File: src/rtl/hand_pkg.sv
// hand_pkg: state and result encodings shared by the hand evaluator.
package hand_pkg;
    typedef enum logic [2:0] {
        IDLE  = 3'd0,
        DRAW  = 3'd1,
        CLEAR = 3'd2,
        OVER  = 3'd3,
        SHORT = 3'd4
    } state_t;

    typedef enum logic [1:0] {
        RES_NONE  = 2'b00,
        RES_SHORT = 2'b01,
        RES_CLEAR = 2'b10,
        RES_OVER  = 2'b11
    } result_t;
endpackage

File: src/rtl/hand_score.sv
// hand_score: combinational scorer (hard sum plus optional soft ace, enabled by SOFT_ACE_EN).
module hand_score
    import hand_pkg::*;
#(
    parameter int SUM_W  = 7,
    parameter int TARGET = 18
) (
    input  logic [SUM_W-1:0] hard,
    input  logic             ace,
    output logic [SUM_W-1:0] score
);
`ifdef SOFT_ACE_EN
    logic [SUM_W-1:0] soft;
    assign soft  = hard + SUM_W'(10);
    assign score = (ace && soft <= SUM_W'(TARGET)) ? soft : hard;
`else
    logic unused_ace;
    assign unused_ace = ace;
    assign score      = hard;
`endif
endmodule

File: src/rtl/hand_evaluator.sv
// hand_evaluator: card-by-card hand scorer classifying CLEAR/OVER/SHORT against TARGET.
// Optional soft-ace scoring is enabled by defining SOFT_ACE_EN.
module hand_evaluator
    import hand_pkg::*;
#(
    parameter int CARD_W    = 4,
    parameter int MAX_CARDS = 4,
    parameter int TARGET    = 18,
    parameter int SUM_W     = 7
) (
    input  logic                           clk,
    input  logic                           rst,
    input  logic                           start,
    input  logic                           card_valid,
    input  logic [CARD_W-1:0]              card_value,
    input  logic                           stand,
    output logic                           card_ready,
    output logic [2:0]                     cstate,
    output logic [SUM_W-1:0]               sum,
    output logic [$clog2(MAX_CARDS+1)-1:0] card_count,
    output logic                           done,
    output logic [1:0]                     result
);
    localparam int CNT_W = $clog2(MAX_CARDS+1);

    if ((2 ** SUM_W) <= TARGET + (2 ** CARD_W) + 10) begin : g_sum_w_check
        $error("SUM_W too narrow for TARGET and CARD_W");
    end

    state_t           st, st_nxt;
    result_t          res, res_nxt;
    logic [SUM_W-1:0] hard, hard_nxt, s_nxt;
    logic [CNT_W-1:0] count_nxt;
    logic             accept, ace_nxt;

    assign card_ready = (st == DRAW) && (card_count < CNT_W'(MAX_CARDS));
    assign accept     = !start && card_ready && card_valid && (card_value != '0);
    assign hard_nxt   = start ? '0 : accept ? hard + SUM_W'(card_value) : hard;
    assign count_nxt  = start ? '0 : accept ? card_count + CNT_W'(1) : card_count;
    assign cstate     = st;
    assign result     = res;

`ifdef SOFT_ACE_EN
    logic ace;
    assign ace_nxt = start ? 1'b0 : accept ? (ace || card_value == CARD_W'(1)) : ace;
    always_ff @(posedge clk or negedge rst)
        if (!rst) ace <= 1'b0;
        else ace <= ace_nxt;
`else
    assign ace_nxt = 1'b0;
`endif

    hand_score #(.SUM_W(SUM_W), .TARGET(TARGET)) u_score (
        .hard  (hard_nxt),
        .ace   (ace_nxt),
        .score (s_nxt)
    );

    always_comb begin
        st_nxt  = st;
        res_nxt = res;
        if (start) begin
            st_nxt  = DRAW;
            res_nxt = RES_NONE;
        end else begin
            case (st)
                IDLE: st_nxt = IDLE;
                DRAW: begin
                    if (accept && s_nxt == SUM_W'(TARGET)) begin
                        st_nxt  = CLEAR;
                        res_nxt = RES_CLEAR;
                    end else if (accept && s_nxt > SUM_W'(TARGET)) begin
                        st_nxt  = OVER;
                        res_nxt = RES_OVER;
                    end else if (stand || (accept && count_nxt == CNT_W'(MAX_CARDS))) begin
                        st_nxt  = SHORT;
                        res_nxt = RES_SHORT;
                    end
                end
                CLEAR, OVER, SHORT: st_nxt = IDLE;
                default: st_nxt = IDLE;
            endcase
        end
    end

    always_ff @(posedge clk or negedge rst) begin
        if (!rst) begin
            st         <= IDLE;
            res        <= RES_NONE;
            hard       <= '0;
            sum        <= '0;
            card_count <= '0;
            done       <= 1'b0;
        end else begin
            st         <= st_nxt;
            res        <= res_nxt;
            hard       <= hard_nxt;
            sum        <= s_nxt;
            card_count <= count_nxt;
            done       <= st_nxt inside {CLEAR, OVER, SHORT};
        end
    end
endmodule

File: config.mk
export PLATFORM = ihp-sg13g2
export DESIGN_NAME = hand_evaluator
export DESIGN_NICKNAME = d
export VERILOG_FILES = /design/src/rtl/hand_pkg.sv /design/src/rtl/hand_score.sv /design/src/rtl/hand_evaluator.sv
export SDC_FILE = /design/constraint.sdc
export NUM_CORES = 1
export LEC_CHECK = 0
export ABC_AREA = 1
export BUFFER_PORTS_ARGS = -buffer_cell sg13g2_buf_2
export CORE_MARGIN = 22
export CORE_UTILIZATION = 50
export CTS_BUF_LIST = sg13g2_buf_4
export DETAILED_ROUTE_END_ITERATION = 10
export MAX_ROUTING_LAYER = Metal4
export PLACE_DENSITY = 0.88
export SYNTH_ARGS = -nofsm -noshare
export SYNTH_HDL_FRONTEND = slang
export SYNTH_HIERARCHICAL = 1
export SYNTH_SLANG_ARGS = --single-unit
File: constraint.sdc
create_clock -name clk -period 1.6 [get_ports clk]
set_input_delay 0.08 -clock clk [delete_from_list [all_inputs] [get_ports clk]]
set_output_delay 0.08 -clock clk [all_outputs]
set_load 0.005 [all_outputs]
==> metrics.md, run 1 <==
| Metric | Value |
|---|---|
| Wire length per cell | `23.3 um` |
| Slew @ Worst Pin | `between 0.2 and 0.25 ns` |
| Crit path arrival time | `1.73 ns` |
| CTS tree | `done` |
| Slew margin rel. | `0.907` |
| Floorplan Core Area | `3830 um^2` |
| Syn_area_per_cell | `16.3 um^2` |
| Worst path top cell family by delay | `simple AND/OR/NAND/NOR gates` |
| Setup TNS | `-0.106 ns` |
| Clock Latency Late Sink | `approximately 0.19 ns` |
| Max-fanout violation count | `0` |
| Setup CP Type | `reg2reg` |
| Worst Path Max Fanout | `3` |
| Mapped Area | `2020 um^2` |
| Min Tclk post-route | `around 1.7 ns` |
| Placer Congestion | `0.601` |
| Hold crit path type | `in2reg` |
| Io pins | `26` |
| Power Density | `approximately 430 nW/um^2` |
| Routed Metal2 length | `2620 um` |
| Most used cell along the critical path | `nand2_2` |
| Die Wd | `108 um` |
| Switching Share | `0.160` |
| Wire length on Metal3 | `1490 um` |
| Diodes inserted | `0` |
| Vias in the first global route | `937` |
| Max-slew violations | `0` |
| Clk sink count | `23` |
| Internal power | `961 uW` |
| Post-route ant nets | `0` |
| Initial Util | `0.527` |
| Net Sw Power | `183 uW` |
| Nets | `196` |
| RSZ-0062 raised after global routing | `yes` |
| Pin count of the biggest net entering global routing | `9` |
| Req. time, crit path | `1.68 ns` |
| Worst path slowest cell | `dfrbpq_2` |
| Via count | `1040` |
| VDD IR max | `0.00353 V` |
| Run status | `complete, but fails checks` |
| Leak pwr | `92.5 nW` |
| Crit path largest cell delay | `0.21 ns` |
| Share of layout cells above drive strength 1 | `0.435` |
| Vias per inst | `5.59` |
| First-pass GRT wire length | `6000 um` |
| Site row count | `16` |
| Hold_ws | `0.0583 ns` |
| Area Overhead vs Synth | `31.3%` |
| Fmax | `0.605 GHz` |
| CP Buf/Inv Count | `1` |
| Max_cap viols | `0` |
| Synth Instances | `124` |
| Critical Path Start Type | `register` |
| Taps Inserted | `0` |
| Gr ovfl total | `0` |
| DP HPWL | `2970 um` |
| Crit. End Element | `register` |
| Fin Clk Skew | `0.00394 ns` |
| Setup violations, final | `2` |
| Root Buffer | `buf_4` |
| WL Metal4 | `237 um` |
| Initial antenna violation count | `0` |
| Violations in the final reports | `setup timing` |
| Fin. Hold Viols | `0` |
| Hold Buf Count CTS | `0` |
| Crit share post-route | `1.03` |
| Buffers on Ports | `25` |
| Clk slew on worst S/H paths | `0.04 ns` |
| DRT iter0 DRCs | `86` |
| Logic pwr share | `0.089` |
| Die height | `108 um` |
| Remaining DRCs | `0` |
| Max Root-Sink Buffers | `2` |
| Seq pwr share | `0.705` |
| Synth warnings | `4` |
| Syn nets | `133` |
| CP Cell Sequence | `nand2_1 > o21ai_1 > nand2_2 > nand2_2 > nand2_2 > nand2_2 > nand2_2 > nor2b_2 > nand2_2 > nor2b_2 > inv_2 > nand2_2 > nor4_2 > nand2_1 > nand2_2 > nor2_2 > nand2_2 > nand2_2 > nand2_2 > nand2_2` |
| Min setup slack post-route | `-0.0535 ns` |
| Num CTS Buffers | `5` |
| Full die area | `11600 um^2` |
| Gr usage total | `0.0687` |
| 1st-pass router iterations | `4` |
| Total wire length | `4340 um` |
| Clock power share | `0.206` |
| CTS HTree Levels | `2` |
==> sequential cells by signal, summed over array words and instances (netlist names) <==
register,flops
hard,7
sum,7
card_count,3
cstate,3
result,2
done,1
==> power groups by stage <==
| stage | registers [mW] | logic, mW | clock network, mW |
|---|---|---|---|
| global route | 0.807 | 0.112 | 0.258 |
| CTS | 0.805 | 0.0876 | 0.242 |
| detailed placement | 0.814 | 0.0834 | 0 |
| finish | 0.807 | 0.102 | 0.235 |
| global placement | 0.814 | 0.0806 | 0 |
| floorplan | 0.814 | 0.0443 | 0 |
==> final cells by class <==
class                           instances  area, um^2
Clock buffer                            5        72.6
Clock inverter                          1        5.44
Fill cell                             177        1180
Inverter                               12        72.6
Multi-Input combinational cell         80         840
Sequential cell                        23        1140
Timing Repair Buffer                   65         528
==> per-stage QoR <==
step	utilization	total power [mW]	instance area, um^2	setup slack [ns]	instances
2_1_floorplan	-	0.858	2030	0.0155	124
3_3_place_gp	0.600	0.894	2300	-0.0143	157
3_5_place_dp	0.600	0.898	2300	-0.0917	157
4_1_cts	0.638	1.13	2440	0.000205	170
5_1_grt	0.693	1.18	2650	-0.235	186
6_report	0.693	1.14	2650	-0.0535	186
==> timing repair <==
item                       CTS  global route
setup buffers                7            18
pin swaps                    5            15
setup endpoints to repair    5             5
gates resized for setup      6            26
==> placed cells by master (no fill, tap or decap) <==
master     n
a21oi_1    3
inv_1      9
and2_1     1
nor2b_1    1
nand2_2   20
nand2_1   10
nor4_2     1
nor2b_2    4
buf_2     27
inv_2      4
dfrbpq_2   5
a21oi_2    4
nor3_2     2
nor2_2     8
a21o_1     1
or2_1      2
nand3_1    2
nor2_1     6
nand4_1    2
nand2b_1   2
buf_4      6
dfrbpq_1  18
buf_1     37
xor2_1     2
xnor2_1    2
o21ai_1    7
==> per-layer routing <==
metal | share of wire | up-vias | global-route usage
Metal5 | 0 | - | -
Metal1 | - | 528 | -
Metal2 | 0.60 | 465 | 0.147
Metal3 | 0.34 | 47 | 0.0604
Metal4 | 0.055 | 0 | 0.000875
==> path summary, 6_finish.rpt <==
check                           from             to  slack (ns)  cells after the start
setup reg to reg             hard[1]      result[1]       -0.05                     20
hold reg to reg            result[0]      result[0]        0.29                      2
max in group asynchronous        rst  card_count[0]        1.04                      3
setup / recovery             hard[1]      result[1]       -0.05                     20
min in group asynchronous        rst        hard[5]        0.09                      1
hold / removal                 start  card_count[2]        0.06                      2
(Power assumes the default switching activity.)
==> run 2, diff against run 1 <==
Settings changed: GPL_TIMING_DRIVEN set to 0, SETUP_SLACK_MARGIN set to 0.15.
==> run 2 against run 1 <==
- via count increased by 35%
- cell count increased by 21%
- register-to-register slack got worse by 0.26 ns
- setup slack got worse by 0.27 ns
- critical path type is now reg2out
- highest routed layer unchanged
- sequential power about the same
- non-clock buffer count increased by 39
- the flow still finishes with violations (setup timing)
- first-iteration DRC count increased by 130%
- hold slack got worse by 0.012 ns
- die area unchanged
- final area increased by 13%
==> metrics.md, run 2 (synthesis gave the netlist of run 1 again) <==
| Metric | Value |
|---|---|
| Min setup slack post-route | `-0.323 ns (-0.269 ns)` |
| Area Overhead vs Synth | `48.3%` |
| Vias per inst | `6.23 (+11%)` |
| Floorplan Core Area | `3830 um^2 (unchanged)` |
| Pwr Total | `1.21 mW (+5.6%)` |
| Clock Latency Late Sink | `0.20 ns (about the same)` |
| Req. time, crit path | `1.52 ns (-0.16 ns)` |
| Setup TNS | `-1.71 ns (-1.60 ns)` |
| Diodes inserted | `0 (unchanged)` |
| Full die area | `11600 um^2 (unchanged)` |
| DP HPWL | `2820 um (-5.0%)` |
| Pin count of the biggest net entering global routing | `9 (unchanged)` |
| Max-slew violations | `0 (unchanged)` |
| CP Cell Sequence | `nor2_2 > nand2_2 > nor2_2 > buf_1 > buf_1 > buf_1 > buf_1 > buf_2 > buf_2 > buf_2 > buf_2 > buf_2 > buf_1 > buf_1 > buf_1 > buf_2 > buf_2 > buf_2 > buf_1 > buf_1 > buf_2` |
| Max Root-Sink Buffers | `2 (unchanged)` |
| First-pass GRT wire length | `8350 um (+39%)` |
| Metal3 Resource Use GR | `0.0816 (+0.0211)` |
| Worst path top cell family by delay | `buffers and inverters` |
| Setup CP Type | `reg2out` |
| Io pins | `26 (unchanged)` |
| Fmax | `0.520 GHz (-14%)` |
| CP Buf/Inv Count | `18 (+17)` |
| Worst reg2reg path depth | `21 (+5.0%)` |
| Clk sink count | `23 (unchanged)` |
| RSZ-0062 raised after global routing | `yes` |
| Largest registers | `hard: 7 flops, sum: 7 flops` |
| Crit. End Element | `output port` |
| GR Util Metal2 | `0.211 (+0.0630)` |
| Taps Inserted | `0 (unchanged)` |
| Wire length per cell | `27.8 um (+19%)` |
| Switching Share | `0.181 (+0.0218)` |
| Critical Path Start Type | `register` |
| Violations in the final reports | `setup timing` |
| Max_cap viols | `0 (unchanged)` |
| Leak pwr | `80.9 nW (-13%)` |
| GR Util Metal4 | `0.00700 (+0.00613)` |
| Vias in the first global route | `1204 (+28%)` |
| Buffers on Ports | `25 (unchanged)` |
| Nets | `235 (+20%)` |
| Internal power | `989 uW (+2.9%)` |
| Net Sw Power | `219 uW (+20%)` |
| Levels on crit path | `21 (+5.0%)` |
| Crit path largest cell delay | `0.19 ns (-0.02 ns)` |
| DRT iter0 DRCs | `194 (+130%)` |
| VDD IR max | `0.00345 V (-2.2%)` |
| CTS tree | `done` |
| Die Wd | `108 um (unchanged)` |
| Num CTS Buffers | `5 (unchanged)` |
| Crit share post-route | `1.20 (+0.168)` |
| Min-delay src | `start` |
| Remaining DRCs | `0 (unchanged)` |
| Gr usage total | `0.0978 (+0.0292)` |
| Run status | `complete, but fails checks` |
| Fin. Hold Viols | `0 (unchanged)` |
| Seq pwr share | `0.667 (-0.038)` |
| Hold crit path type | `in2reg` |
| Initial Util | `0.527 (unchanged)` |
| Initial antenna violation count | `0 (unchanged)` |
| Gr ovfl total | `0 (unchanged)` |
| Origin of the critical flop-to-flop path | `hard[0]` |
| Total wire length | `6250 um (+44%)` |
| Hold Buf Count CTS | `0 (unchanged)` |
| Post-Layout Cell Count | `225 (+21%)` |
| Power Density | `403 nW/um^2 (-6.5%)` |
| Clock power share | `0.205 (about the same)` |
| RR Endpoint | `result[0]` |
| Placer Congestion | `0.601 (unchanged)` |
| Fin Clk Skew | `0.00674 ns (+0.00281 ns)` |
| Crit path arrival time | `1.84 ns (+0.11 ns)` |
| Clk slew on worst S/H paths | `0.05 ns (about the same)` |
| Worst path slowest cell | `dfrbpq_1` |
| Min Tclk post-route | `1.92 ns (+0.269 ns)` |
| Logic pwr share | `0.128 (+0.039)` |
| Most common cell after layout, fill and taps aside | `buf_1` |
| Root Buffer | `buf_4` |
| CTS HTree Levels | `2 (unchanged)` |
| Worst Path Max Fanout | `2 (-1)` |
| Die height | `108 um (unchanged)` |
| 1st-pass router iterations | `4 (unchanged)` |
| Most frequent cells in the layout | `62 x buf_1, 40 x buf_2, 21 x dfrbpq_1, 19 x nand2_2, 11 x nand2_1` |
| Critical Path Sink | `card_ready` |
| Total placed cells including tap cells | `155 (-1.3%)` |
| Share of layout cells above drive strength 1 | `0.400 (-0.0355)` |
| Slew margin rel. | `0.895 (-0.0125)` |
| Via count | `1402 (+35%)` |
| Worst Setup SP | `cstate[1]` |
| Setup violations, final | `7 (+5)` |
| Busiest grt layer | `Metal2` |
| Max-fanout violation count | `0 (unchanged)` |
| Site row count | `16 (unchanged)` |
| R2R setup slack | `-0.31 ns (-0.26 ns)` |
| Slew @ Worst Pin | `0.264 ns (+0.0314 ns)` |
| Post-route ant nets | `0 (unchanged)` |
## run 2: changes by cell type in the layout (fill, tap and decap cells not counted), moves of 2 or more
cell and change:
buf_1 +25, a21oi_1 +2, dfrbpq_2 -3, dfrbpq_1 +3
a21oi_2 -2, buf_2 +13
## run 2: power groups by stage
stage                     Combinational (mW)  Clock, mW  Sequential [mW]
after floorplan                       0.0450          0            0.814
after global placement                0.0795          0            0.813
after detailed placement              0.0858          0            0.814
after CTS                              0.123      0.242            0.805
after global routing                   0.165      0.265            0.807
final                                  0.155      0.247            0.806
## run 2: how the worst min path moves through the flow
| stage | to | cells past startpoint | slack, ns |
|---|---|---|---|
| after floorplan | card_count[2] | 1 | 0.13 |
| after global placement | card_count[2] | 2 | 0.23 |
| after detailed placement | card_count[2] | 2 | 0.24 |
| after CTS | card_count[2] | 2 | 0.04 |
| after global routing | card_count[2] | 2 | 0.03 |
| final | card_count[2] | 2 | 0.05 |
## run 2: through the flow
stage | setup WS, ns | utilization | hold slack [ns] | cell area (um^2)
2_1_floorplan | 0.0647 | - | 0.133 | 2040
3_3_place_gp | -0.0781 | 0.592 | 0.232 | 2270
3_5_place_dp | -0.350 | 0.603 | 0.236 | 2310
4_1_cts | -0.118 | 0.739 | 0.0373 | 2830
5_1_grt | -0.415 | 0.782 | 0.0350 | 3000
6_report | -0.323 | 0.782 | 0.0460 | 3000
## run 2: area by class of cell
class | count | area [um^2]
Buffer | 9 | 88.9
Clock buffer | 5 | 72.6
Clock inverter | 1 | 5.44
Fill cell | 135 | 835
Inverter | 12 | 85.3
Multi-Input combinational cell | 80 | 822
Sequential cell | 23 | 1130
Timing Repair Buffer | 95 | 793
## run 2: what timing repair did
action / in CTS / in global routing
setup buffers: 51 / 13
hold endpoints to repair: 0 / 0
endpoints found under the setup margin: 6 / 9
gates resized for setup: 15 / 24
pin swaps: 5 / 11
## run 2: routing by layer
metal,up-vias,part of all wire,wire length (um)
Metal2,649,0.52,3240
Metal3,147,0.33,2080
Metal5,-,0,0
Metal1,606,-,-
Metal4,0,0.15,928
==> run 3, diff against run 2 <==
Settings changed: CORE_UTILIZATION 50 to 51, PLACE_DENSITY 0.88 to 0.89.
==> run 3 against run 2 <==
- the flow still finishes with violations (setup timing)
- power increased by 0.73%
- critical path depth grew 4
- flip-flop and latch count unchanged
- clock-buffer cell count unchanged
- sequential share of layout area shrank 0.74 points
- highest routed layer unchanged
==> metrics.md, run 3 (synthesis gave the netlist of run 1 again) <==
| Metric | Value |
|---|---|
| Dpl ws | `-0.356 ns (-0.00630 ns)` |
| Remaining DRCs | `0 (unchanged)` |
| Req. time, crit path | `1.68 ns (+0.16 ns)` |
| Clk slew on worst S/H paths | `0.05 ns (about the same)` |
| Share of layout cells above drive strength 1 | `0.429 (+0.0292)` |
| Hold_ws | `0.0419 ns (-0.00409 ns)` |
| Die Wd | `107 um (-0.58%)` |
| Area of the multi-input gates | `824 um^2 (+0.22%)` |
| Critical Path Start Type | `register` |
| Hold Buf Count CTS | `0 (unchanged)` |
| Switching Share | `0.181 (-0.000858)` |
| Buffers on Ports | `25 (unchanged)` |
| Busiest grt layer | `Metal2` |
| CP Buf/Inv Count | `20 (+2)` |
| Site row count | `16 (unchanged)` |
| Leak pwr | `73.1 nW (-9.6%)` |
| Storage cell area | `1130 um^2 (+0.16%)` |
| Initial antenna violation count | `0 (unchanged)` |
| Largest registers | `hard: 7 flops, sum: 7 flops` |
| Max_cap viols | `0 (unchanged)` |
| Worst path top cell family by delay | `buffers and inverters` |
| Taps Inserted | `0 (unchanged)` |
| Fin Clk Skew | `0.00599 ns (-0.000753 ns)` |
| GR Util Metal4 | `0.0111 (+0.00408)` |
| Gr usage total | `0.104 (+0.00593)` |
| Worst Path Max Fanout | `2 (unchanged)` |
| Fin. Hold Viols | `0 (unchanged)` |
| Total wire length | `5970 um (-4.6%)` |
| Num CTS Buffers | `5 (unchanged)` |
| First-pass GRT wire length | `8680 um (+4.0%)` |
| GR Util Metal2 | `0.209 (-0.00173)` |
| Max-slew violations | `0 (unchanged)` |
| Min setup slack post-route | `-0.384 ns (-0.0614 ns)` |
| Pin count of the biggest net entering global routing | `9 (unchanged)` |
| Area Overhead vs Synth | `51.5%` |
| Gr ovfl total | `0 (unchanged)` |
| 1st-pass router iterations | `4 (unchanged)` |
| CTS tree | `done` |
| Seq pwr share | `0.662 (-0.005)` |
| Wire length per cell | `26.4 um (-5.0%)` |
| Power Density | `397 nW/um^2 (-1.4%)` |
| Placer Congestion | `0.590 (-1.7%)` |
| Setup violations, final | `7 (unchanged)` |
| Crit. End Element | `register` |
| Initial Util | `0.536 (+0.00811)` |
| Min Tclk post-route | `1.98 ns (+0.0614 ns)` |
| Slew margin rel. | `0.903 (+0.00846)` |
| Metal3 Resource Use GR | `0.0946 (+0.0131)` |
| Logic pwr share | `0.135 (+0.007)` |
| Nets | `236 (+0.43%)` |
| Violations in the final reports | `setup timing` |
| Root Buffer | `buf_4` |
| Slew @ Worst Pin | `0.243 ns (-0.0212 ns)` |
| Crit share post-route | `1.24 (+0.0384)` |
| Floorplan Core Area | `3770 um^2 (-1.5%)` |
| Crit path arrival time | `2.06 ns (+0.22 ns)` |
| Max-fanout violation count | `0 (unchanged)` |
| Setup CP Type | `reg2reg` |
| Hold crit path type | `in2reg` |
| Crit path largest cell delay | `0.20 ns (about the same)` |
| RSZ-0062 raised after global routing | `yes` |
| Most used cell along the critical path | `buf_1` |
| CTS HTree Levels | `2 (unchanged)` |
| Clock power share | `0.203 (-0.002)` |
| Die height | `107 um (-0.58%)` |
| Run status | `complete, but fails checks` |
| Vias per inst | `5.75 (-7.8%)` |
| DP HPWL | `3000 um (+6.6%)` |
| Full die area | `11400 um^2 (-1.2%)` |
| Clock Latency Late Sink | `0.20 ns (about the same)` |
| Max Root-Sink Buffers | `2 (unchanged)` |
| DRT iter0 DRCs | `123 (-37%)` |
| Vias in the first global route | `1275 (+5.9%)` |
| Most frequent cells in the layout | `57 x buf_1, 43 x buf_2, 21 x nand2_2, 20 x dfrbpq_1, 9 x nand2_1` |
| Fill count | `132 (-2.2%)` |
| VDD IR max | `0.00364 V (+5.4%)` |
| Worst path slowest cell | `dfrbpq_2` |
| Via count | `1299 (-7.3%)` |
| Clk sink count | `23 (unchanged)` |
| Post-route ant nets | `0 (unchanged)` |
| Net Sw Power | `220 uW (+0.25%)` |
| Most common cell after layout, fill and taps aside | `buf_1` |
| Fmax | `0.504 GHz (-3.1%)` |
| Internal power | `997 uW (+0.83%)` |
| Io pins | `26 (unchanged)` |
| Diodes inserted | `0 (unchanged)` |
==> run 3: cell count changes in the layout (fill, tap and decap cells not counted), sizes merged <==
cell  change
buf       +1
==> run 3: power groups by stage <==
| stage | logic [mW] | registers [mW] | clock network [mW] |
|---|---|---|---|
| after floorplan | 0.0450 | 0.814 | 0 |
| after global placement | 0.0794 | 0.813 | 0 |
| after detailed placement | 0.0864 | 0.814 | 0 |
| after CTS | 0.130 | 0.805 | 0.248 |
| after global routing | 0.175 | 0.805 | 0.278 |
| final | 0.164 | 0.806 | 0.247 |
==> run 3: what timing repair did <==
action | in CTS | in global routing
setup endpoints to repair | 6 | 9
setup buffers | 57 | 8
pin swaps | 9 | 11
resized for setup | 21 | 30
==> run 3: path summary, 6_finish.rpt <==
check                           from             to  slack [ns]  depth (start not counted)
setup / recovery           cstate[1]      cstate[2]       -0.38                         25
max in group asynchronous        rst         sum[4]        0.85                          4
min in group asynchronous        rst      cstate[2]        0.23                          2
hold / removal                 start  card_count[2]        0.04                          2
setup reg to reg           cstate[1]      cstate[2]       -0.38                         25
hold reg to reg            result[1]      result[1]        0.29                          2
==> run 3: worst reg2reg max path: cells and delay by family, from the launching register on <==
family / cells / stage delay, ns
buffers and inverters: 20 / 1.35
flip-flops: 1 / 0.20
AND/OR/NAND/NOR: 5 / 0.30
==> run 3: metal layers <==
metal | wire (um) | share of wire
Metal2 | 3110 | 0.52
Metal3 | 2200 | 0.37
Metal4 | 649 | 0.11
Metal5 | 0 | 0
==> run 3: layout make-up <==
cell class	instances	share of cell area
timing repair buffer	96	0.278
inverter	12	0.0278
sequential	23	0.370
multi-input combinational	80	0.269
clock inverter	1	0.00178
clock buffer	5	0.0237
buffer	9	0.0302
==> run 3: metrics by stage <==
stage	utilization	power [mW]	area (um^2)	cells	TNS, ns
floorplan	-	0.859	2040	124	0
global placement	0.601	0.892	2270	149	-0.119
detailed placement	0.613	0.901	2310	155	-1.67
CTS	0.765	1.18	2890	218	-0.648
global route	0.812	1.26	3060	226	-2.68
finish	0.812	1.22	3060	226	-2.20
